$ cat src/rtl/cuckoo_access_controller.sv
// cuckoo_access_controller
// Sequences lookup / insert / delete requests on a two-table cuckoo hash. Each pass reads the
// candidate buckets of both tables (RD) and then decides and writes (CMP). Inserts that find both
// buckets occupied run a displacement chain that is bounded by MAX_KICKS swaps.
//
// Ports:
//   clk, reset                  clock, asynchronous active-low reset
//   req_*                       request handshake (op, key, insert payload)
//   resp_*                      response handshake (status, key, data), held until accepted
//   hash_key_o, hash_adr0/1_i   key under placement/search and its combinational bucket hashes
//   tN_adr_o, tN_rd_en_o        bucket address and read strobe (read data returns next cycle)
//   tN_wr_en_o, tN_wr_*_o       write strobe and write word, committed at the clock edge
//   tN_rd_*_i                   read word from table N
module cuckoo_access_controller #(
  parameter int unsigned KEY_WIDTH      = 8,
  parameter int unsigned DATA_WIDTH     = 8,
  parameter int unsigned HASH_ADR_WIDTH = 4,
  parameter int unsigned MAX_KICKS      = 4
) (
  input  logic                      clk,
  input  logic                      reset,
  input  logic                      req_valid_i,
  output logic                      req_ready_o,
  input  logic [1:0]                req_op_i,
  input  logic [KEY_WIDTH-1:0]      req_key_i,
  input  logic [DATA_WIDTH-1:0]     req_data_i,
  output logic                      resp_valid_o,
  input  logic                      resp_ready_i,
  output logic [1:0]                resp_status_o,
  output logic [KEY_WIDTH-1:0]      resp_key_o,
  output logic [DATA_WIDTH-1:0]     resp_data_o,
  output logic [KEY_WIDTH-1:0]      hash_key_o,
  input  logic [HASH_ADR_WIDTH-1:0] hash_adr0_i,
  input  logic [HASH_ADR_WIDTH-1:0] hash_adr1_i,
  output logic [HASH_ADR_WIDTH-1:0] t0_adr_o,
  output logic                      t0_rd_en_o,
  output logic                      t0_wr_en_o,
  output logic [KEY_WIDTH-1:0]      t0_wr_key_o,
  output logic [DATA_WIDTH-1:0]     t0_wr_data_o,
  output logic                      t0_wr_valid_o,
  input  logic [KEY_WIDTH-1:0]      t0_rd_key_i,
  input  logic [DATA_WIDTH-1:0]     t0_rd_data_i,
  input  logic                      t0_rd_valid_i,
  output logic [HASH_ADR_WIDTH-1:0] t1_adr_o,
  output logic                      t1_rd_en_o,
  output logic                      t1_wr_en_o,
  output logic [KEY_WIDTH-1:0]      t1_wr_key_o,
  output logic [DATA_WIDTH-1:0]     t1_wr_data_o,
  output logic                      t1_wr_valid_o,
  input  logic [KEY_WIDTH-1:0]      t1_rd_key_i,
  input  logic [DATA_WIDTH-1:0]     t1_rd_data_i,
  input  logic                      t1_rd_valid_i
);

  localparam int unsigned KickW = $clog2(MAX_KICKS + 1);

  localparam logic [1:0] OpLookup = 2'b00;
  localparam logic [1:0] OpInsert = 2'b01;
  localparam logic [1:0] OpDelete = 2'b10;
  localparam logic [1:0] OpBad    = 2'b11;

  localparam logic [1:0] StsOk    = 2'b00;
  localparam logic [1:0] StsMiss  = 2'b01;
  localparam logic [1:0] StsFull  = 2'b10;
  localparam logic [1:0] StsBadOp = 2'b11;

  typedef enum logic [1:0] {StIdle, StRd, StCmp, StResp} state_e;

  state_e                    state_q;
  logic [1:0]                op_q;
  logic [KEY_WIDTH-1:0]      cur_key_q;
  logic [DATA_WIDTH-1:0]     cur_data_q;
  logic [HASH_ADR_WIDTH-1:0] adr0_q, adr1_q;
  logic                      way_q;
  logic [KickW-1:0]          kick_q;
  logic                      ready_q;
  logic                      resp_valid_q;
  logic [1:0]                resp_status_q;
  logic [KEY_WIDTH-1:0]      resp_key_q;
  logic [DATA_WIDTH-1:0]     resp_data_q;

  // CMP-stage decision
  logic                      match0, match1;
  logic                      cmp_done;
  logic [1:0]                cmp_status;
  logic [DATA_WIDTH-1:0]     cmp_data;
  logic                      wr0_sel, wr1_sel;
  logic                      wr_valid;
  logic [KEY_WIDTH-1:0]      old_key;
  logic [DATA_WIDTH-1:0]     old_data;
  logic [KickW-1:0]          kick_next;

  assign kick_next = kick_q + KickW'(1);

  // When a swap happens, the evicted entry comes from whichever table is being written.
  assign old_key  = wr1_sel ? t1_rd_key_i  : t0_rd_key_i;
  assign old_data = wr1_sel ? t1_rd_data_i : t0_rd_data_i;

  always_comb begin
    match0     = t0_rd_valid_i && (t0_rd_key_i == cur_key_q);
    match1     = t1_rd_valid_i && (t1_rd_key_i == cur_key_q);
    cmp_done   = 1'b0;
    cmp_status = StsOk;
    cmp_data   = cur_data_q;
    wr0_sel    = 1'b0;
    wr1_sel    = 1'b0;
    wr_valid   = 1'b1;
    if (kick_q == '0) begin
      case (op_q)
        OpLookup: begin
          cmp_done = 1'b1;
          if (match0)      cmp_data = t0_rd_data_i;
          else if (match1) cmp_data = t1_rd_data_i;
          else             cmp_status = StsMiss;
        end
        OpDelete: begin
          cmp_done = 1'b1;
          wr_valid = 1'b0;
          if (match0)      wr0_sel = 1'b1;
          else if (match1) wr1_sel = 1'b1;
          else             cmp_status = StsMiss;
        end
        OpInsert: begin
          if (match0) begin
            wr0_sel  = 1'b1;
            cmp_done = 1'b1;
          end else if (match1) begin
            wr1_sel  = 1'b1;
            cmp_done = 1'b1;
          end else if (!t0_rd_valid_i) begin
            wr0_sel  = 1'b1;
            cmp_done = 1'b1;
          end else if (!t1_rd_valid_i) begin
            wr1_sel  = 1'b1;
            cmp_done = 1'b1;
          end else begin
            wr0_sel  = 1'b1;  // both full: first swap always goes into T0
          end
        end
        default: begin
          cmp_done   = 1'b1;
          cmp_status = StsBadOp;
        end
      endcase
    end else if (!way_q) begin
      // Kick pass: only table `way` is considered, no key match.
      wr0_sel  = 1'b1;
      cmp_done = !t0_rd_valid_i;
    end else begin
      wr1_sel  = 1'b1;
      cmp_done = !t1_rd_valid_i;
    end
  end

  // Memory-side strobes, decoded from the current state.
  always_comb begin
    t0_adr_o      = '0;
    t1_adr_o      = '0;
    t0_rd_en_o    = 1'b0;
    t1_rd_en_o    = 1'b0;
    t0_wr_en_o    = 1'b0;
    t1_wr_en_o    = 1'b0;
    t0_wr_key_o   = '0;
    t0_wr_data_o  = '0;
    t0_wr_valid_o = 1'b0;
    t1_wr_key_o   = '0;
    t1_wr_data_o  = '0;
    t1_wr_valid_o = 1'b0;
    case (state_q)
      StRd: begin
        t0_adr_o   = hash_adr0_i;
        t1_adr_o   = hash_adr1_i;
        t0_rd_en_o = 1'b1;
        t1_rd_en_o = 1'b1;
      end
      StCmp: begin
        t0_adr_o = adr0_q;
        t1_adr_o = adr1_q;
        if (wr0_sel) begin
          t0_wr_en_o    = 1'b1;
          t0_wr_key_o   = cur_key_q;
          t0_wr_data_o  = cur_data_q;
          t0_wr_valid_o = wr_valid;
        end
        if (wr1_sel) begin
          t1_wr_en_o    = 1'b1;
          t1_wr_key_o   = cur_key_q;
          t1_wr_data_o  = cur_data_q;
          t1_wr_valid_o = wr_valid;
        end
      end
      default: ;
    endcase
  end

  always_ff @(posedge clk or negedge reset) begin
    if (!reset) begin
      state_q       <= StIdle;
      op_q          <= OpLookup;
      cur_key_q     <= '0;
      cur_data_q    <= '0;
      adr0_q        <= '0;
      adr1_q        <= '0;
      way_q         <= 1'b0;
      kick_q        <= '0;
      ready_q       <= 1'b0;
      resp_valid_q  <= 1'b0;
      resp_status_q <= StsOk;
      resp_key_q    <= '0;
      resp_data_q   <= '0;
    end else begin
      case (state_q)
        StIdle: begin
          if (req_valid_i && ready_q) begin
            op_q       <= req_op_i;
            cur_key_q  <= req_key_i;
            cur_data_q <= req_data_i;
            kick_q     <= '0;
            way_q      <= 1'b0;
            ready_q    <= 1'b0;
            if (req_op_i == OpBad) begin
              state_q       <= StResp;
              resp_valid_q  <= 1'b1;
              resp_status_q <= StsBadOp;
              resp_key_q    <= req_key_i;
              resp_data_q   <= req_data_i;
            end else begin
              state_q <= StRd;
            end
          end else begin
            ready_q <= 1'b1;  // first idle cycle after reset raises ready
          end
        end
        StRd: begin
          adr0_q  <= hash_adr0_i;
          adr1_q  <= hash_adr1_i;
          state_q <= StCmp;
        end
        StCmp: begin
          if (cmp_done) begin
            state_q       <= StResp;
            resp_valid_q  <= 1'b1;
            resp_status_q <= cmp_status;
            resp_key_q    <= cur_key_q;
            resp_data_q   <= cmp_data;
          end else begin
            cur_key_q  <= old_key;
            cur_data_q <= old_data;
            way_q      <= ~wr1_sel;
            kick_q     <= kick_next;
            if (kick_next == KickW'(MAX_KICKS)) begin
              state_q       <= StResp;
              resp_valid_q  <= 1'b1;
              resp_status_q <= StsFull;
              resp_key_q    <= old_key;
              resp_data_q   <= old_data;
            end else begin
              state_q <= StRd;
            end
          end
        end
        StResp: begin
          if (resp_ready_i) begin
            resp_valid_q <= 1'b0;
            ready_q      <= 1'b1;
            state_q      <= StIdle;
          end
        end
        default: state_q <= StIdle;
      endcase
    end
  end

  assign req_ready_o   = ready_q;
  assign resp_valid_o  = resp_valid_q;
  assign resp_status_o = resp_status_q;
  assign resp_key_o    = resp_key_q;
  assign resp_data_o   = resp_data_q;
  assign hash_key_o    = cur_key_q;

endmodule

$ cat config.mk
export PLATFORM = asap7
export DESIGN_NAME = cuckoo_access_controller
export DESIGN_NICKNAME = d
export VERILOG_FILES = /design/src/rtl/cuckoo_access_controller.sv
export SDC_FILE = /design/constraint.sdc
export NUM_CORES = 1
export LEC_CHECK = 0
export BUFFER_PORTS_ARGS = -buffer_cell BUFx2_ASAP7_75t_R
export CAP_MARGIN = 20
export CORE_ASPECT_RATIO = 1.4
export CORE_MARGIN = 3
export CORE_UTILIZATION = 45
export CORNER = BC
export DETAILED_ROUTE_END_ITERATION = 6
export PLACE_DENSITY = 0.77
export REMOVE_ABC_BUFFERS = 1
export SYNTH_ARGS = -nofsm -noshare
export SYNTH_HDL_FRONTEND = slang
export SYNTH_SLANG_ARGS = --single-unit
$ cat constraint.sdc
# times in ps, capacitances in fF
create_clock -name clk -period 250 [get_ports clk]
set_clock_uncertainty 5 [all_clocks]
set_input_delay 25 -clock clk [delete_from_list [all_inputs] [get_ports clk]]
set_output_delay 25 -clock clk [all_outputs]
set_load 2 [all_outputs]
After elaboration in Yosys (flattened, before gate mapping)

Index checks and enable logic that the tools add are counted.

Register bits after elaboration: 52
Word-level logic and storage cells: 143

Add/subtract/negate cells: 1
Equality and inequality tests: 14
Muxes and demuxes: 96
Bitwise gates (word level): 1
Reduce and logical (&&, ||, !) cells: 18

Operators by type and width:

| cell                                                            | count |
|---|---|
| 8-bit two-way mux                                               | 26 |
| 8-bit case mux with 2 select lines                              | 4 |
| 1-bit two-way mux                                               | 42 |
| 2-bit two-way mux                                               | 11 |
| 8-bit == test                                                   | 2 |
| 4-bit case mux with 2 select lines                              | 2 |
| 2-bit == test, second input constant                            | 4 |
| 2-bit inequality test, second input constant                    | 4 |
| 1-bit case mux with 2 select lines                              | 4 |
| 2-bit case mux with 2 select lines                              | 2 |
| 2-bit case mux with 4 select lines                              | 1 |
| 3-bit two-way mux                                               | 2 |
| 3-bit case mux with 2 select lines                              | 1 |
| 2-bit AND reduction                                             | 3 |
| 5-bit AND reduction                                             | 1 |
| 2-bit by 1-bit == test with 1-bit output, second input constant | 2 |
| 2-bit logical NOT                                               | 2 |
| 4-bit AND reduction                                             | 1 |
| 2-bit nonzero test                                              | 2 |
| 3-bit by 1-bit adder with 3-bit output, second input constant   | 1 |
| 3-bit == test, second input constant                            | 1 |
| 1-bit logical AND                                               | 3 |
| 3-bit logical NOT                                               | 1 |
| 3-bit inequality test, second input constant                    | 1 |
| other kinds (6)                                                 | 7 |

Depth between registers and ports, before layout

Gate-level depths: netlist of run 1.

Depth in word-level cells: 10
Gate-level depth with buffers: 11
Gate-level depth less buffers: 8

Worst setup path after synthesis of run 1

Ideal clock, no wire load.

Kind: flip-flop to output port
From: reg cur_key_q[1], in the netlist hash_key_o[1]
To: out t0_wr_valid_o
Data arrival time: 250.5 ps
Data required time: 220.0 ps
Path slack: -30.5 ps
Stages on the path, launching flop included: 10
Buffers on the path: 2
Path through: DFFASRHQNx1 > XOR2x2 > AND4x1 > NAND3x1 > OR3x1 > OA211x2 > OR3x1 > BUFx3 > BUFx3 > AOI21x1

Cells in the longest elaborated chain, start to end: 8
Elaborated cells between the ends (all ways): 11
Those cells by class: eq/ne: 2; mux: 7; reduce/logical: 2

Ends and longest elaborated chain:

| what                                 | RTL line | text |
|---|---|---|
| start: declaration                   | 71       | `logic [KEY_WIDTH-1:0] cur_key_q;` |
| start signal: assignment             | 216      | `cur_key_q <= req_key_i;` |
| start signal: assignment             | 247      | `cur_key_q <= old_key;` |
| 8-bit == test                        | 101      | `match1 = t1_rd_valid_i && (t1_rd_key_i == cur_key_q);` |
| 1-bit logical AND                    | 101      |  |
| 1-bit two-way mux                    | 127      | `end else if (match1) begin` |
| 1-bit two-way mux                    | 124      | `if (match0) begin` |
| 1-bit case mux with 2 select lines * | 109      | `case (op_q)` |
| 1-bit two-way mux *                  | 108      | `if (kick_q == '0) begin` |
| 1-bit two-way mux *                  | 179      | `if (wr0_sel) begin` |
| 1-bit two-way mux *                  | 169      | `case (state_q)` |
| end: declaration                     | 40       | `output logic t0_wr_valid_o,` |

Every way passes the cells marked *; elsewhere a longest branch is shown, timed or not.

Final worst setup path of run 1

From: reg cur_key_q[3], in the netlist hash_key_o[3]
To: out t0_wr_valid_o

Same word-level chain as after synthesis.

==> flow_results.xml, run 1 <==
<?xml version="1.0" encoding="UTF-8"?>
<metrics>
  <group name="place">
    <metric name="dp_hpwl" unit="um">1540</metric>
    <metric name="dp_cells" unit="">767</metric>
    <metric name="place.gp.congestion" unit="">0.583</metric>
    <metric name="io_buffers" unit="">137</metric>
  </group>
  <group name="routing">
    <metric name="via_count" unit="">5694</metric>
    <metric name="remaining_number_of_nets_flagged_by_the_antenna_check_after_routing" unit="">0</metric>
    <metric name="firstDrtPassIters" unit="">4</metric>
    <metric name="drt_iter0_drc" unit="">101</metric>
    <metric name="drcViolationCount" unit="">0</metric>
    <metric name="wl_cell" unit="um">2.46</metric>
    <metric name="detail_route.wirelength" unit="um">2060</metric>
    <metric name="via_per_inst" unit="">6.82</metric>
  </group>
  <group name="worst_hold_path">
    <metric name="min_delay_path_depth" unit="">3</metric>
    <metric name="hold_path_startpoint" unit="">req_data_i[4]</metric>
    <metric name="min_path_type" unit="">in -&gt; reg</metric>
    <metric name="hold_path_sink" unit="">cur_data_q[4]</metric>
  </group>
  <group name="pwr">
    <metric name="sequential_power_share" unit="%">19.9</metric>
    <metric name="fraction_of_power_spent_switching_nets" unit="%">42.4</metric>
    <metric name="p_sw" unit="mW">1.42</metric>
    <metric name="power_per_cell_area" unit="mW/mm^2">39900</metric>
    <metric name="post-layout-total-power" unit="mW">3.36</metric>
    <metric name="static-leakage-power" unit="nW">48.6</metric>
    <metric name="power.share.combinational" unit="%">74.8</metric>
    <metric name="worst_vdd_drop" unit="V">0.0120</metric>
    <metric name="clkPwrFrac" unit="%">5.4</metric>
    <metric name="internal-power" unit="mW">1.94</metric>
  </group>
  <group name="sta">
    <metric name="timing.setup.tns" unit="ps">-4037</metric>
    <metric name="finalSetupViolations" unit="">76</metric>
    <metric name="final-max-slew-violation-count" unit="">0</metric>
    <metric name="whs" unit="ps">2.97</metric>
    <metric name="timing.final.hold_violations" unit="">0</metric>
    <metric name="timing.max_slew.rel_slack" unit="%">45.7</metric>
    <metric name="fin_crit_sh" unit="%">129</metric>
    <metric name="fmax" unit="MHz">3100</metric>
    <metric name="rsz0062_at_grt" unit="">yes</metric>
    <metric name="slew_at_the_pin_with_the_worst_max_slew_slack" unit="ps">174</metric>
    <metric name="finalCriticalPeriod" unit="ps">322</metric>
    <metric name="fin_ws" unit="ps">-72.3</metric>
  </group>
  <group name="logic_synthesis">
    <metric name="ys.warnings.count" unit="">1</metric>
    <metric name="netlist_instances" unit="">462</metric>
    <metric name="yosysTopAreaCell" unit="">DFFASRHQNx1</metric>
    <metric name="yosys.area.top_type_share" unit="%">33.6</metric>
    <metric name="synth.area.top_cells" unit="">DFFASRHQNx1 34%, AND3x1 6.7%, NOR2x1 6.3%, AO21x1 5.5%, AO221x1 5.2%</metric>
    <metric name="post_synthesis_adder_cell_area_fraction" unit="%">0</metric>
    <metric name="synthesis.area_per_instance" unit="sq um">0.127</metric>
    <metric name="synth_xor_area_share" unit="%">4.52</metric>
    <metric name="ys_ff_latch" unit="">52</metric>
    <metric name="post_synth_most_frequent_cells" unit="">53 x INVx1, 52 x DFFASRHQNx1, 45 x AND3x1, 42 x NOR2x1, 37 x AO21x1</metric>
    <metric name="combinational_family_with_the_most_area_after_synthesis" unit="">simple AND/OR/NAND/NOR gates</metric>
    <metric name="syn-cell-area" unit="sq um">58.7</metric>
    <metric name="synth.most_common_cell" unit="">INVx1</metric>
    <metric name="seq_area_frac_synth" unit="%">33.6</metric>
    <metric name="synth-compound-area-share" unit="%">25.8</metric>
    <metric name="synth_async_sr_flop_share" unit="%">100</metric>
    <metric name="ys_types" unit="">34</metric>
    <metric name="post_synth_and_or_nand_nor_area_fraction" unit="%">27.0</metric>
    <metric name="synth_ff_type" unit="">DFFASRHQNx1</metric>
  </group>
  <group name="cells_and_area">
    <metric name="final_cell_count_without_fillers" unit="">835</metric>
    <metric name="final_nets" unit="">800</metric>
    <metric name="layout-drive-gt1-share" unit="%">47.2</metric>
    <metric name="fill_cell_count" unit="">682</metric>
    <metric name="sequential_cell_area" unit="sq um">19.7</metric>
    <metric name="insertedDiodeCount" unit="">0</metric>
    <metric name="multi_input_comb_area" unit="sq um">34.6</metric>
    <metric name="area_delta_synth_final" unit="%">43.4</metric>
  </group>
  <group name="floorplanning">
    <metric name="io_pins" unit="">138</metric>
    <metric name="chipHeight" unit="um">19.5</metric>
    <metric name="floorplan.core_area" unit="sq um">127</metric>
    <metric name="dieArea" unit="sq um">305</metric>
    <metric name="die_x" unit="um">15.7</metric>
    <metric name="start_util" unit="%">46.2</metric>
    <metric name="placement_rows" unit="">49</metric>
  </group>
  <group name="cts">
    <metric name="clockRootBuffer" unit="">BUFx4</metric>
    <metric name="clock_buffer_depth" unit="">2</metric>
    <metric name="clkLatencyLatePin" unit="ps">45</metric>
    <metric name="tritoncts_clock_tree" unit="">done</metric>
    <metric name="cts_sinks" unit="">52</metric>
    <metric name="path_clk_slew" unit="ps">23</metric>
    <metric name="cts-htree-levels" unit="">2</metric>
    <metric name="inserted_clock_buffers" unit="">5</metric>
  </group>
  <group name="setup_path">
    <metric name="ff2ff_setup_slack" unit="ps">-51</metric>
    <metric name="timing.setup.critical_path_class" unit="">reg -&gt; out</metric>
    <metric name="crit_path_start" unit="">hash_key_o[3]</metric>
    <metric name="worst_ep_required_time" unit="ps">220</metric>
    <metric name="reg2reg_to" unit="">cur_data_q[3]</metric>
    <metric name="crit_fanout" unit="">7</metric>
    <metric name="worstReg2RegStart" unit="">hash_key_o[1]</metric>
    <metric name="worst_setup_path_start_kind" unit="">flip-flop</metric>
    <metric name="cp-end-kind" unit="">primary output</metric>
    <metric name="cp.arrival" unit="ps">292</metric>
    <metric name="worst_r2r_path_depth" unit="">12</metric>
  </group>
  <group name="global_route">
    <metric name="grt_pass1_wl" unit="um">3030</metric>
    <metric name="grt_max_degree" unit="">53</metric>
    <metric name="grt_use_total" unit="%">7.80</metric>
    <metric name="global_route.overflow_total" unit="">0</metric>
    <metric name="number_of_global_route_vias_before_repair" unit="">5371</metric>
  </group>
  <group name="run">
    <metric name="maxCapViolCount" unit="">0</metric>
  </group>
  <group name="run_status">
    <metric name="outcome" unit="">finished, violations left</metric>
    <metric name="violations" unit="">negative setup slack</metric>
  </group>
</metrics>
==> per-layer routing <==
metal,global-route usage [%],wire length (um),vias up
M5,3.69,146,4
M6,0,0,0
M2,13.8,556,2980
M3,16.0,1000,503
M4,4.56,352,101
M7,0,0,-
M1,-,-,2106
==> logic make-up after synthesis <==
logic type                count (synthesis)
buffers and inverters                    88
other                                     1
xor gates and xnor gates                 16
DFF                                      52
and+or+nand+nor                         173
AOI/OAI and AO/OA                       132
==> stage by stage <==
step                instance area (sq um)  utilization (%)  setup slack, ps
global placement                     76.3             60.0            -20.4
global route                         84.2             66.2            -80.8
CTS                                  83.5             65.7            -72.7
finish                               84.2             66.2            -72.3
floorplan                            58.0                -            -91.0
detailed placement                   76.3             60.0            -26.4
==> final cells by class <==
type,count,share of cell area [%]
Sequential cell,52,23.4
Tap cell,98,3.40
Tie cell,52,2.70
Clock buffer,6,0.814
Clock inverter,2,0.208
Timing Repair Buffer,250,25.6
Multi-Input combinational cell,321,41.1
Inverter,54,2.84
==> critical path: stages (launching register included) <==
cell and delay, ps:
DFFASRHQNx1 48, XOR2x2 28, AND4x1 31, NAND3x1 15, OR3x1 22, OA211x2 25
OR3x2 30, BUFx6f 18, AOI21x1 11, BUFx3 15
==> sequential cells by signal, summed over array words and instances (netlist names) <==
signal	flops
op_q	2
adr0_q	4
kick_q	3
resp_data_o	8
resp_valid_o	1
resp_key_o	8
req_ready_o	1
hash_key_o	8
way_q	1
state_q	2
resp_status_o	2
adr1_q	4
cur_data_q	8
==> power groups by stage <==
stage	logic, mW	clock network, mW	registers, mW
after floorplan	1.36	0	0.726
after global placement	2.15	0	0.678
after detailed placement	2.17	0	0.683
after CTS	2.47	0.183	0.666
after global routing	2.61	0.190	0.676
final	2.51	0.180	0.668
==> repair_timing <==
item,in CTS,in global routing
hold buffers,35,1
hold endpoints to repair,28,1
cloned,4,1
setup endpoints to repair,81,84
pin swaps,51,20
resized for setup,63,16
setup buffers,19,3
==> worst max path at each step <==
stage,endpoint,slack [ps],cells after the start
2_1_floorplan,resp_key_o[4],-91,7
3_3_place_gp,t0_wr_key_o[5],-20,9
3_5_place_dp,t0_wr_data_o[0],-26,9
4_1_cts,t0_wr_valid_o,-73,9
5_1_grt,t0_wr_valid_o,-81,9
6_report,t0_wr_valid_o,-72,9
==> cell usage in the layout (no fill, tap or decap), types with 4 or more instances in the layout <==
cell           n
AND2x2        14
AND2x4         8
AND3x1        45
AND4x1        13
AO21x1        37
AO221x1       21
AO22x1        20
AO32x1         8
BUFx2        142
BUFx3         78
BUFx4          5
BUFx6f        29
DFFASRHQNx1   52
INVx1         52
NAND2x1       11
NOR2x1        38
NOR2x2         4
OA211x2        4
OA21x2        26
OAI21x1        7
OR2x2         11
OR3x1         15
OR4x1          5
TIEHIx1       52
XOR2x1         6
XOR2x2        10
Note: power is estimated with default switching activity, not from simulation.
==> inputs of run 2 (changes only) <==
--- a/config.mk
+++ b/config.mk
@@ -5,15 +5,16 @@
 export SDC_FILE = /design/constraint.sdc
 export NUM_CORES = 1
 export LEC_CHECK = 0
-export BUFFER_PORTS_ARGS = -buffer_cell BUFx2_ASAP7_75t_R
+export BUFFER_PORTS_ARGS = -buffer_cell BUFx4_ASAP7_75t_R
 export CAP_MARGIN = 20
-export CORE_ASPECT_RATIO = 1.4
+export CORE_ASPECT_RATIO = 1.25
 export CORE_MARGIN = 3
 export CORE_UTILIZATION = 45
 export CORNER = BC
 export DETAILED_ROUTE_END_ITERATION = 6
 export PLACE_DENSITY = 0.77
 export REMOVE_ABC_BUFFERS = 1
+export SKIP_CTS_REPAIR_TIMING = 1
 export SYNTH_ARGS = -nofsm -noshare
 export SYNTH_HDL_FRONTEND = slang
 export SYNTH_SLANG_ARGS = --single-unit
==> run 2 against run 1 <==
The flow finishes with violations (negative hold slack, negative setup slack). Sequential cell count stayed put. Non-clock buffer count is 28 lower. Wire length is 4.1% lower. Global-route usage is 0.61 points lower. Critical endpoint is now t0_wr_key_o[5].
==> flow_results.xml, run 2 (synthesized netlist as in run 1, its figures left out) <==
<?xml version="1.0" encoding="UTF-8"?>
<metrics>
  <group name="setup_path">
    <metric name="worst_ep_required_time" unit="ps">220</metric>
    <metric name="cp.arrival" unit="ps">305</metric>
    <metric name="worst_setup_path_start_kind" unit="">flip-flop</metric>
    <metric name="timing.setup.critical_path_class" unit="">reg -&gt; out</metric>
    <metric name="critical_path_cell_by_cell" unit="">XOR2x2, AND4x2, BUFx3, AND2x4, OAI21x1, OA211x2, OR3x2, BUFx6f, NOR2x1, BUFx4f</metric>
    <metric name="max_stage_delay" unit="ps">56</metric>
    <metric name="timing.critical_path.slowest_stage_cell" unit="">DFFASRHQNx1</metric>
    <metric name="crit_fanout" unit="">7</metric>
    <metric name="cp-end-kind" unit="">primary output</metric>
    <metric name="worst_r2r_path_depth" unit="">11</metric>
  </group>
  <group name="routing">
    <metric name="firstDrtPassIters" unit="">4</metric>
    <metric name="m3_length" unit="um">935</metric>
    <metric name="wl_m2" unit="um">586</metric>
    <metric name="drt_iter0_drc" unit="">116</metric>
    <metric name="detail_route.wirelength" unit="um">1970</metric>
    <metric name="drcViolationCount" unit="">0</metric>
    <metric name="wl_cell" unit="um">2.46</metric>
    <metric name="via_per_inst" unit="">7.00</metric>
    <metric name="detail_route_m4_wl" unit="um">315</metric>
    <metric name="remaining_number_of_nets_flagged_by_the_antenna_check_after_routing" unit="">0</metric>
    <metric name="via_count" unit="">5615</metric>
  </group>
  <group name="cells_and_area">
    <metric name="sequential_cell_area" unit="sq um">19.7</metric>
    <metric name="final_cell_count_without_fillers" unit="">802</metric>
    <metric name="insertedDiodeCount" unit="">0</metric>
    <metric name="final_common_cell" unit="">BUFx4</metric>
    <metric name="layout_common_cells" unit="">106 x BUFx4, 52 x DFFASRHQNx1, 52 x TIEHIx1</metric>
    <metric name="area_delta_synth_final" unit="%">46.8</metric>
    <metric name="multi_input_comb_area" unit="sq um">35.1</metric>
    <metric name="final_nets" unit="">773</metric>
    <metric name="final_core_util" unit="%">68.3</metric>
    <metric name="fin_area" unit="sq um">86.2</metric>
    <metric name="fill_cell_count" unit="">668</metric>
    <metric name="layout-drive-gt1-share" unit="%">46.1</metric>
  </group>
  <group name="place">
    <metric name="io_buffers" unit="">137</metric>
    <metric name="dp_hpwl" unit="um">1520</metric>
    <metric name="placed_cell_area" unit="sq um">79.4</metric>
    <metric name="place.gp.congestion" unit="">0.572</metric>
    <metric name="worst_slack_at_placement" unit="ps">-31.1</metric>
    <metric name="dp_cells" unit="">755</metric>
  </group>
  <group name="pwr">
    <metric name="sequential_power_share" unit="%">20.1</metric>
    <metric name="power.share.combinational" unit="%">74.6</metric>
    <metric name="fraction_of_power_spent_switching_nets" unit="%">42.4</metric>
    <metric name="worst_vdd_drop" unit="V">0.0150</metric>
    <metric name="power_per_cell_area" unit="mW/mm^2">38900</metric>
    <metric name="p_sw" unit="mW">1.42</metric>
    <metric name="post-layout-total-power" unit="mW">3.35</metric>
    <metric name="internal-power" unit="mW">1.93</metric>
    <metric name="static-leakage-power" unit="nW">51.7</metric>
    <metric name="clkPwrFrac" unit="%">5.2</metric>
  </group>
  <group name="sta">
    <metric name="finalCriticalPeriod" unit="ps">335</metric>
    <metric name="timing.final.hold_violations" unit="">3</metric>
    <metric name="whs" unit="ps">-2.62</metric>
    <metric name="fin_ws" unit="ps">-84.6</metric>
    <metric name="fmax" unit="MHz">2990</metric>
    <metric name="slew_at_the_pin_with_the_worst_max_slew_slack" unit="ps">105</metric>
    <metric name="rsz0062_at_grt" unit="">yes</metric>
    <metric name="finalSetupViolations" unit="">73</metric>
    <metric name="timing.setup.tns" unit="ps">-4241</metric>
    <metric name="final-max-slew-violation-count" unit="">0</metric>
    <metric name="timing.max_slew.rel_slack" unit="%">67.1</metric>
    <metric name="fin_crit_sh" unit="%">134</metric>
  </group>
  <group name="floorplanning">
    <metric name="floorplan.core_area" unit="sq um">126</metric>
    <metric name="die_x" unit="um">16.2</metric>
    <metric name="dieArea" unit="sq um">304</metric>
    <metric name="placement_rows" unit="">46</metric>
    <metric name="start_util" unit="%">46.6</metric>
    <metric name="io_pins" unit="">138</metric>
    <metric name="chipHeight" unit="um">18.8</metric>
  </group>
  <group name="cts">
    <metric name="cts_sinks" unit="">52</metric>
    <metric name="clock_buffer_depth" unit="">2</metric>
    <metric name="path_clk_slew" unit="ps">25</metric>
    <metric name="clockRootBuffer" unit="">BUFx4</metric>
    <metric name="cts-htree-levels" unit="">2</metric>
    <metric name="tritoncts_clock_tree" unit="">done</metric>
    <metric name="clkLatencyLatePin" unit="ps">47</metric>
    <metric name="inserted_clock_buffers" unit="">5</metric>
  </group>
  <group name="worst_hold_path">
    <metric name="min_path_type" unit="">in -&gt; async</metric>
  </group>
  <group name="global_route">
    <metric name="grt_max_degree" unit="">53</metric>
    <metric name="grt_pass1_wl" unit="um">2760</metric>
    <metric name="grt_use_total" unit="%">7.19</metric>
    <metric name="number_of_global_route_vias_before_repair" unit="">4976</metric>
    <metric name="global_route.overflow_total" unit="">0</metric>
  </group>
  <group name="run_status">
    <metric name="violations" unit="">negative hold slack, negative setup slack</metric>
    <metric name="outcome" unit="">finished, violations left</metric>
  </group>
  <group name="run">
    <metric name="maxCapViolCount" unit="">0</metric>
  </group>
</metrics>
[run 2: area by class of cell]
type / instances / area share (%)
multi-input cells: 322 / 40.7
flip-flops and latches: 52 / 22.9
clock buffers: 5 / 0.592
clock inverters: 3 / 0.592
repair buffers: 222 / 26.7
inverters: 54 / 2.79
tie cells: 52 / 2.64
well taps: 92 / 3.11
[run 2: worst paths after layout]
path	slack, ps	start	end
setup / recovery	-85	hash_key_o[2]	t0_wr_key_o[5]
hold reg to reg	34	resp_status_o[1]	resp_status_o[1]
setup reg to reg	-49	hash_key_o[0]	resp_key_o[1]
max in group asynchronous	195	reset	resp_data_o[7]
min in group clk	3	req_key_i[3]	hash_key_o[3]
hold / removal	-3	reset	cur_data_q[7]
[run 2: per-layer routing]
| layer | vias up | share of wire, % | GRT usage (%) |
|---|---|---|---|
| M1 | 2049 | - | - |
| M2 | 2996 | 30 | 13.2 |
| M3 | 477 | 47 | 14.3 |
| M7 | - | 0 | 0 |
| M4 | 93 | 16 | 4.40 |
| M5 | 0 | 6.8 | 3.24 |
| M6 | 0 | 0 | 0 |
[run 2: power by group through the flow]
stage / combinational (mW) / clock (mW) / sequential [mW]
final: 2.50 / 0.175 / 0.674
after global routing: 2.59 / 0.182 / 0.683
after CTS: 2.24 / 0.177 / 0.674
after detailed placement: 2.24 / 0 / 0.684
after global placement: 2.22 / 0 / 0.680
after floorplan: 1.36 / 0 / 0.726
[run 2: critical path, delay by kind of cell (launching register included)]
kind                      cells  cell delay (ps)
and+or+nand+nor               4               87
xor gates and xnor gates      1               31
DFF                           1               56
buffers and inverters         3               50
AOI/OAI and AO/OA             2               29
==> inputs of run 3 (changes only) <==
--- a/config.mk
+++ b/config.mk
@@ -5,6 +5,7 @@
 export SDC_FILE = /design/constraint.sdc
 export NUM_CORES = 1
 export LEC_CHECK = 0
+export ABC_AREA = 1
 export BUFFER_PORTS_ARGS = -buffer_cell BUFx4_ASAP7_75t_R
 export CAP_MARGIN = 20
 export CORE_ASPECT_RATIO = 1.25
@@ -12,7 +13,7 @@
 export CORE_UTILIZATION = 45
 export CORNER = BC
 export DETAILED_ROUTE_END_ITERATION = 6
-export PLACE_DENSITY = 0.77
+export PLACE_DENSITY = 0.76
 export REMOVE_ABC_BUFFERS = 1
 export SKIP_CTS_REPAIR_TIMING = 1
 export SYNTH_ARGS = -nofsm -noshare
==> run 3 against run 2 <==
The flow finishes with violations (negative setup slack). Clock-buffer cell count is 1 higher. Synthesized cell count up 15%. Clock power up 13%. Worst hold slack better by 3.3 ps. Critical path depth up 1. Non-clock buffer count rose by 34. Synthesized area grew 12%. First-iteration DRC count shrank 4.3%. Total power rose by 7.0%.
==> flow_results.xml, run 3 <==
<?xml version="1.0" encoding="UTF-8"?>
<metrics>
  <group name="cts">
    <metric name="cts-htree-levels" unit="">2</metric>
    <metric name="clockRootBuffer" unit="">BUFx4</metric>
    <metric name="path_clk_slew" unit="ps">28</metric>
    <metric name="cts_sinks" unit="">52</metric>
    <metric name="clock_buffer_depth" unit="">2</metric>
    <metric name="clkLatencyLatePin" unit="ps">48</metric>
    <metric name="tritoncts_clock_tree" unit="">done</metric>
    <metric name="inserted_clock_buffers" unit="">5</metric>
  </group>
  <group name="global_route">
    <metric name="grt_max_degree" unit="">53</metric>
    <metric name="global_route.overflow_total" unit="">0</metric>
    <metric name="grt_use_total" unit="%">6.97</metric>
    <metric name="grt_pass1_wl" unit="um">2910</metric>
    <metric name="number_of_global_route_vias_before_repair" unit="">5309</metric>
  </group>
  <group name="floorplanning">
    <metric name="io_pins" unit="">138</metric>
    <metric name="chipHeight" unit="um">19.5</metric>
    <metric name="floorplan.core_area" unit="sq um">142</metric>
    <metric name="dieArea" unit="sq um">327</metric>
    <metric name="start_util" unit="%">46.1</metric>
    <metric name="die_x" unit="um">16.8</metric>
    <metric name="placement_rows" unit="">49</metric>
  </group>
  <group name="place">
    <metric name="place.gp.congestion" unit="">0.564</metric>
    <metric name="io_buffers" unit="">137</metric>
    <metric name="dp_hpwl" unit="um">1610</metric>
    <metric name="worst_slack_at_placement" unit="ps">-13.6</metric>
    <metric name="dp_cells" unit="">844</metric>
  </group>
  <group name="logic_synthesis">
    <metric name="seq_area_frac_synth" unit="%">30.1</metric>
    <metric name="synth.area.top_cells" unit="">DFFASRHQNx1 30%, NOR2x1 7.3%, NAND2x1 6.7%, AND2x2 6.3%, AO21x1 6.3%</metric>
    <metric name="post_synthesis_adder_cell_area_fraction" unit="%">0</metric>
    <metric name="syn-cell-area" unit="sq um">65.6</metric>
    <metric name="synth-compound-area-share" unit="%">23.0</metric>
    <metric name="combinational_family_with_the_most_area_after_synthesis" unit="">simple AND/OR/NAND/NOR gates</metric>
    <metric name="synth.most_common_cell" unit="">INVx1</metric>
    <metric name="synth_xor_area_share" unit="%">7.14</metric>
    <metric name="synthesis.area_per_instance" unit="sq um">0.123</metric>
    <metric name="yosysTopAreaCell" unit="">DFFASRHQNx1</metric>
    <metric name="ys.warnings.count" unit="">1</metric>
    <metric name="synth_ff_type" unit="">DFFASRHQNx1</metric>
    <metric name="ys_ff_latch" unit="">52</metric>
    <metric name="yosys.area.top_type_share" unit="%">30.1</metric>
    <metric name="ys_types" unit="">32</metric>
    <metric name="netlist_instances" unit="">532</metric>
    <metric name="post_synth_most_frequent_cells" unit="">69 x INVx1, 55 x NOR2x1, 52 x DFFASRHQNx1, 50 x NAND2x1</metric>
    <metric name="synth_async_sr_flop_share" unit="%">100</metric>
    <metric name="post_synth_and_or_nand_nor_area_fraction" unit="%">30.2</metric>
  </group>
  <group name="setup_path">
    <metric name="worst_setup_path_start_kind" unit="">flip-flop</metric>
    <metric name="timing.setup.critical_path_class" unit="">reg -&gt; out</metric>
    <metric name="cp-end-kind" unit="">primary output</metric>
    <metric name="max_stage_delay" unit="ps">55</metric>
    <metric name="crit_fanout" unit="">8</metric>
    <metric name="worst_r2r_path_depth" unit="">14</metric>
    <metric name="reg2reg_to" unit="">resp_key_o[3]</metric>
    <metric name="critical_path_cell_by_cell" unit="">BUFx3, XNOR2x2, NOR2x1, NAND3x1, NOR2x1, NOR2x1, AOI21x1, OAI21x1, BUFx6f, AND3x1, BUFx4f</metric>
    <metric name="cell_type_with_the_highest_occurrence_count_on_the_critical_path" unit="">NOR2x1</metric>
    <metric name="ff2ff_setup_slack" unit="ps">-22</metric>
    <metric name="worst_ep_required_time" unit="ps">220</metric>
    <metric name="timing.critical_path.slowest_stage_cell" unit="">DFFASRHQNx1</metric>
    <metric name="worstReg2RegStart" unit="">hash_key_o[0]</metric>
    <metric name="cp.arrival" unit="ps">285</metric>
  </group>
  <group name="sta">
    <metric name="final-max-slew-violation-count" unit="">0</metric>
    <metric name="finalSetupViolations" unit="">73</metric>
    <metric name="fmax" unit="MHz">3180</metric>
    <metric name="fin_ws" unit="ps">-64.8</metric>
    <metric name="timing.setup.tns" unit="ps">-2786</metric>
    <metric name="finalCriticalPeriod" unit="ps">315</metric>
    <metric name="timing.final.hold_violations" unit="">0</metric>
    <metric name="rsz0062_at_grt" unit="">yes</metric>
    <metric name="slew_at_the_pin_with_the_worst_max_slew_slack" unit="ps">101</metric>
    <metric name="whs" unit="ps">0.705</metric>
    <metric name="timing.max_slew.rel_slack" unit="%">68.3</metric>
    <metric name="fin_crit_sh" unit="%">126</metric>
  </group>
  <group name="cells_and_area">
    <metric name="final_nets" unit="">877</metric>
    <metric name="sequential_cell_area" unit="sq um">19.7</metric>
    <metric name="insertedDiodeCount" unit="">0</metric>
    <metric name="area_delta_synth_final" unit="%">46.7</metric>
    <metric name="multi_input_comb_area" unit="sq um">40.7</metric>
    <metric name="layout_common_cells" unit="">106 x BUFx4, 67 x INVx1, 61 x BUFx3</metric>
    <metric name="final_cell_count_without_fillers" unit="">912</metric>
    <metric name="final_common_cell" unit="">BUFx4</metric>
    <metric name="fill_cell_count" unit="">740</metric>
    <metric name="layout-drive-gt1-share" unit="%">47.5</metric>
  </group>
  <group name="routing">
    <metric name="firstDrtPassIters" unit="">2</metric>
    <metric name="via_per_inst" unit="">6.34</metric>
    <metric name="via_count" unit="">5781</metric>
    <metric name="detail_route_m4_wl" unit="um">267</metric>
    <metric name="drcViolationCount" unit="">0</metric>
    <metric name="m3_length" unit="um">1020</metric>
    <metric name="drt_iter0_drc" unit="">111</metric>
    <metric name="wl_m2" unit="um">617</metric>
    <metric name="wl_cell" unit="um">2.24</metric>
    <metric name="detail_route.wirelength" unit="um">2040</metric>
    <metric name="remaining_number_of_nets_flagged_by_the_antenna_check_after_routing" unit="">0</metric>
  </group>
  <group name="pwr">
    <metric name="power_per_cell_area" unit="mW/mm^2">37300</metric>
    <metric name="post-layout-total-power" unit="mW">3.58</metric>
    <metric name="static-leakage-power" unit="nW">62.4</metric>
    <metric name="worst_vdd_drop" unit="V">0.0117</metric>
  </group>
  <group name="worst_hold_path">
    <metric name="hold_path_startpoint" unit="">req_key_i[2]</metric>
    <metric name="min_path_type" unit="">in -&gt; reg</metric>
    <metric name="min_delay_path_depth" unit="">4</metric>
    <metric name="hold_path_sink" unit="">hash_key_o[2]</metric>
  </group>
  <group name="run_status">
    <metric name="outcome" unit="">finished, violations left</metric>
    <metric name="violations" unit="">negative setup slack</metric>
  </group>
  <group name="run">
    <metric name="maxCapViolCount" unit="">0</metric>
  </group>
</metrics>
run 3: kinds of logic (layout without fill, tap and decap cells):
group           count (synthesis)  count (layout)
simple gates                  208             208
compound gates                138             138
xor+xnor                       29              29
flops                          52              52
other cells                     1              52
buf+inv                       104             335
run 3: worst max-delay path: cells and delay by family (launching register included):
| kind | cells | cell delay, ps |
|---|---|---|
| simple gates | 5 | 72 |
| xor+xnor | 1 | 20 |
| flops | 1 | 55 |
| buf+inv | 3 | 54 |
| compound gates | 2 | 31 |
run 3: cell type report:
type                    count  share of cell area (%)
clock buffers               6                   0.773
clock inverters             2                   0.212
inverters                  71                    3.34
multi-input cells         375                    42.3
flip-flops and latches     52                    20.5
well taps                  98                    2.97
tie cells                  52                    2.37
repair buffers            256                    27.5
run 3: worst max-delay path by stage:
stage	cells after the start	endpoint	slack (ps)	from
after global placement	11	t1_wr_data_o[0]	-12	hash_key_o[5]
final	11	t1_wr_key_o[6]	-65	hash_key_o[3]
after detailed placement	14	resp_key_o[7]	-14	hash_key_o[5]
after global routing	11	t1_wr_key_o[6]	-72	hash_key_o[3]
after CTS	11	t1_wr_data_o[0]	-67	hash_key_o[3]
after floorplan	7	resp_key_o[0]	-184	state_q[0]
run 3: routing by layer:
layer | GRT usage [%] | vias to the layer above | share of wire, %
M1 | - | 2215 | -
M2 | 12.6 | 3097 | 30
M3 | 14.3 | 375 | 50
M4 | 3.94 | 94 | 13
M5 | 3.15 | 0 | 6.9
M6 | 0 | 0 | 0
M7 | 0 | - | 0
run 3: through the flow:
stage	cell area, sq um	utilization, %
floorplan	64.7	-
global placement	87.4	61.5
detailed placement	87.4	61.5
CTS	88.4	62.2
global route	96.2	67.6
finish	96.2	67.6
run 3: report_power, final:
| part | switching, mW | internal [mW] | total (mW) | leakage [nW] |
|---|---|---|---|---|
| Clock | 0.115 | 0.0825 | 0.198 | 0.772 |
| Combinational | 1.33 | 1.38 | 2.71 | 55.5 |
| Sequential | 0.120 | 0.557 | 0.678 | 6.14 |
| Total | 1.57 | 2.02 | 3.58 | 62.4 |
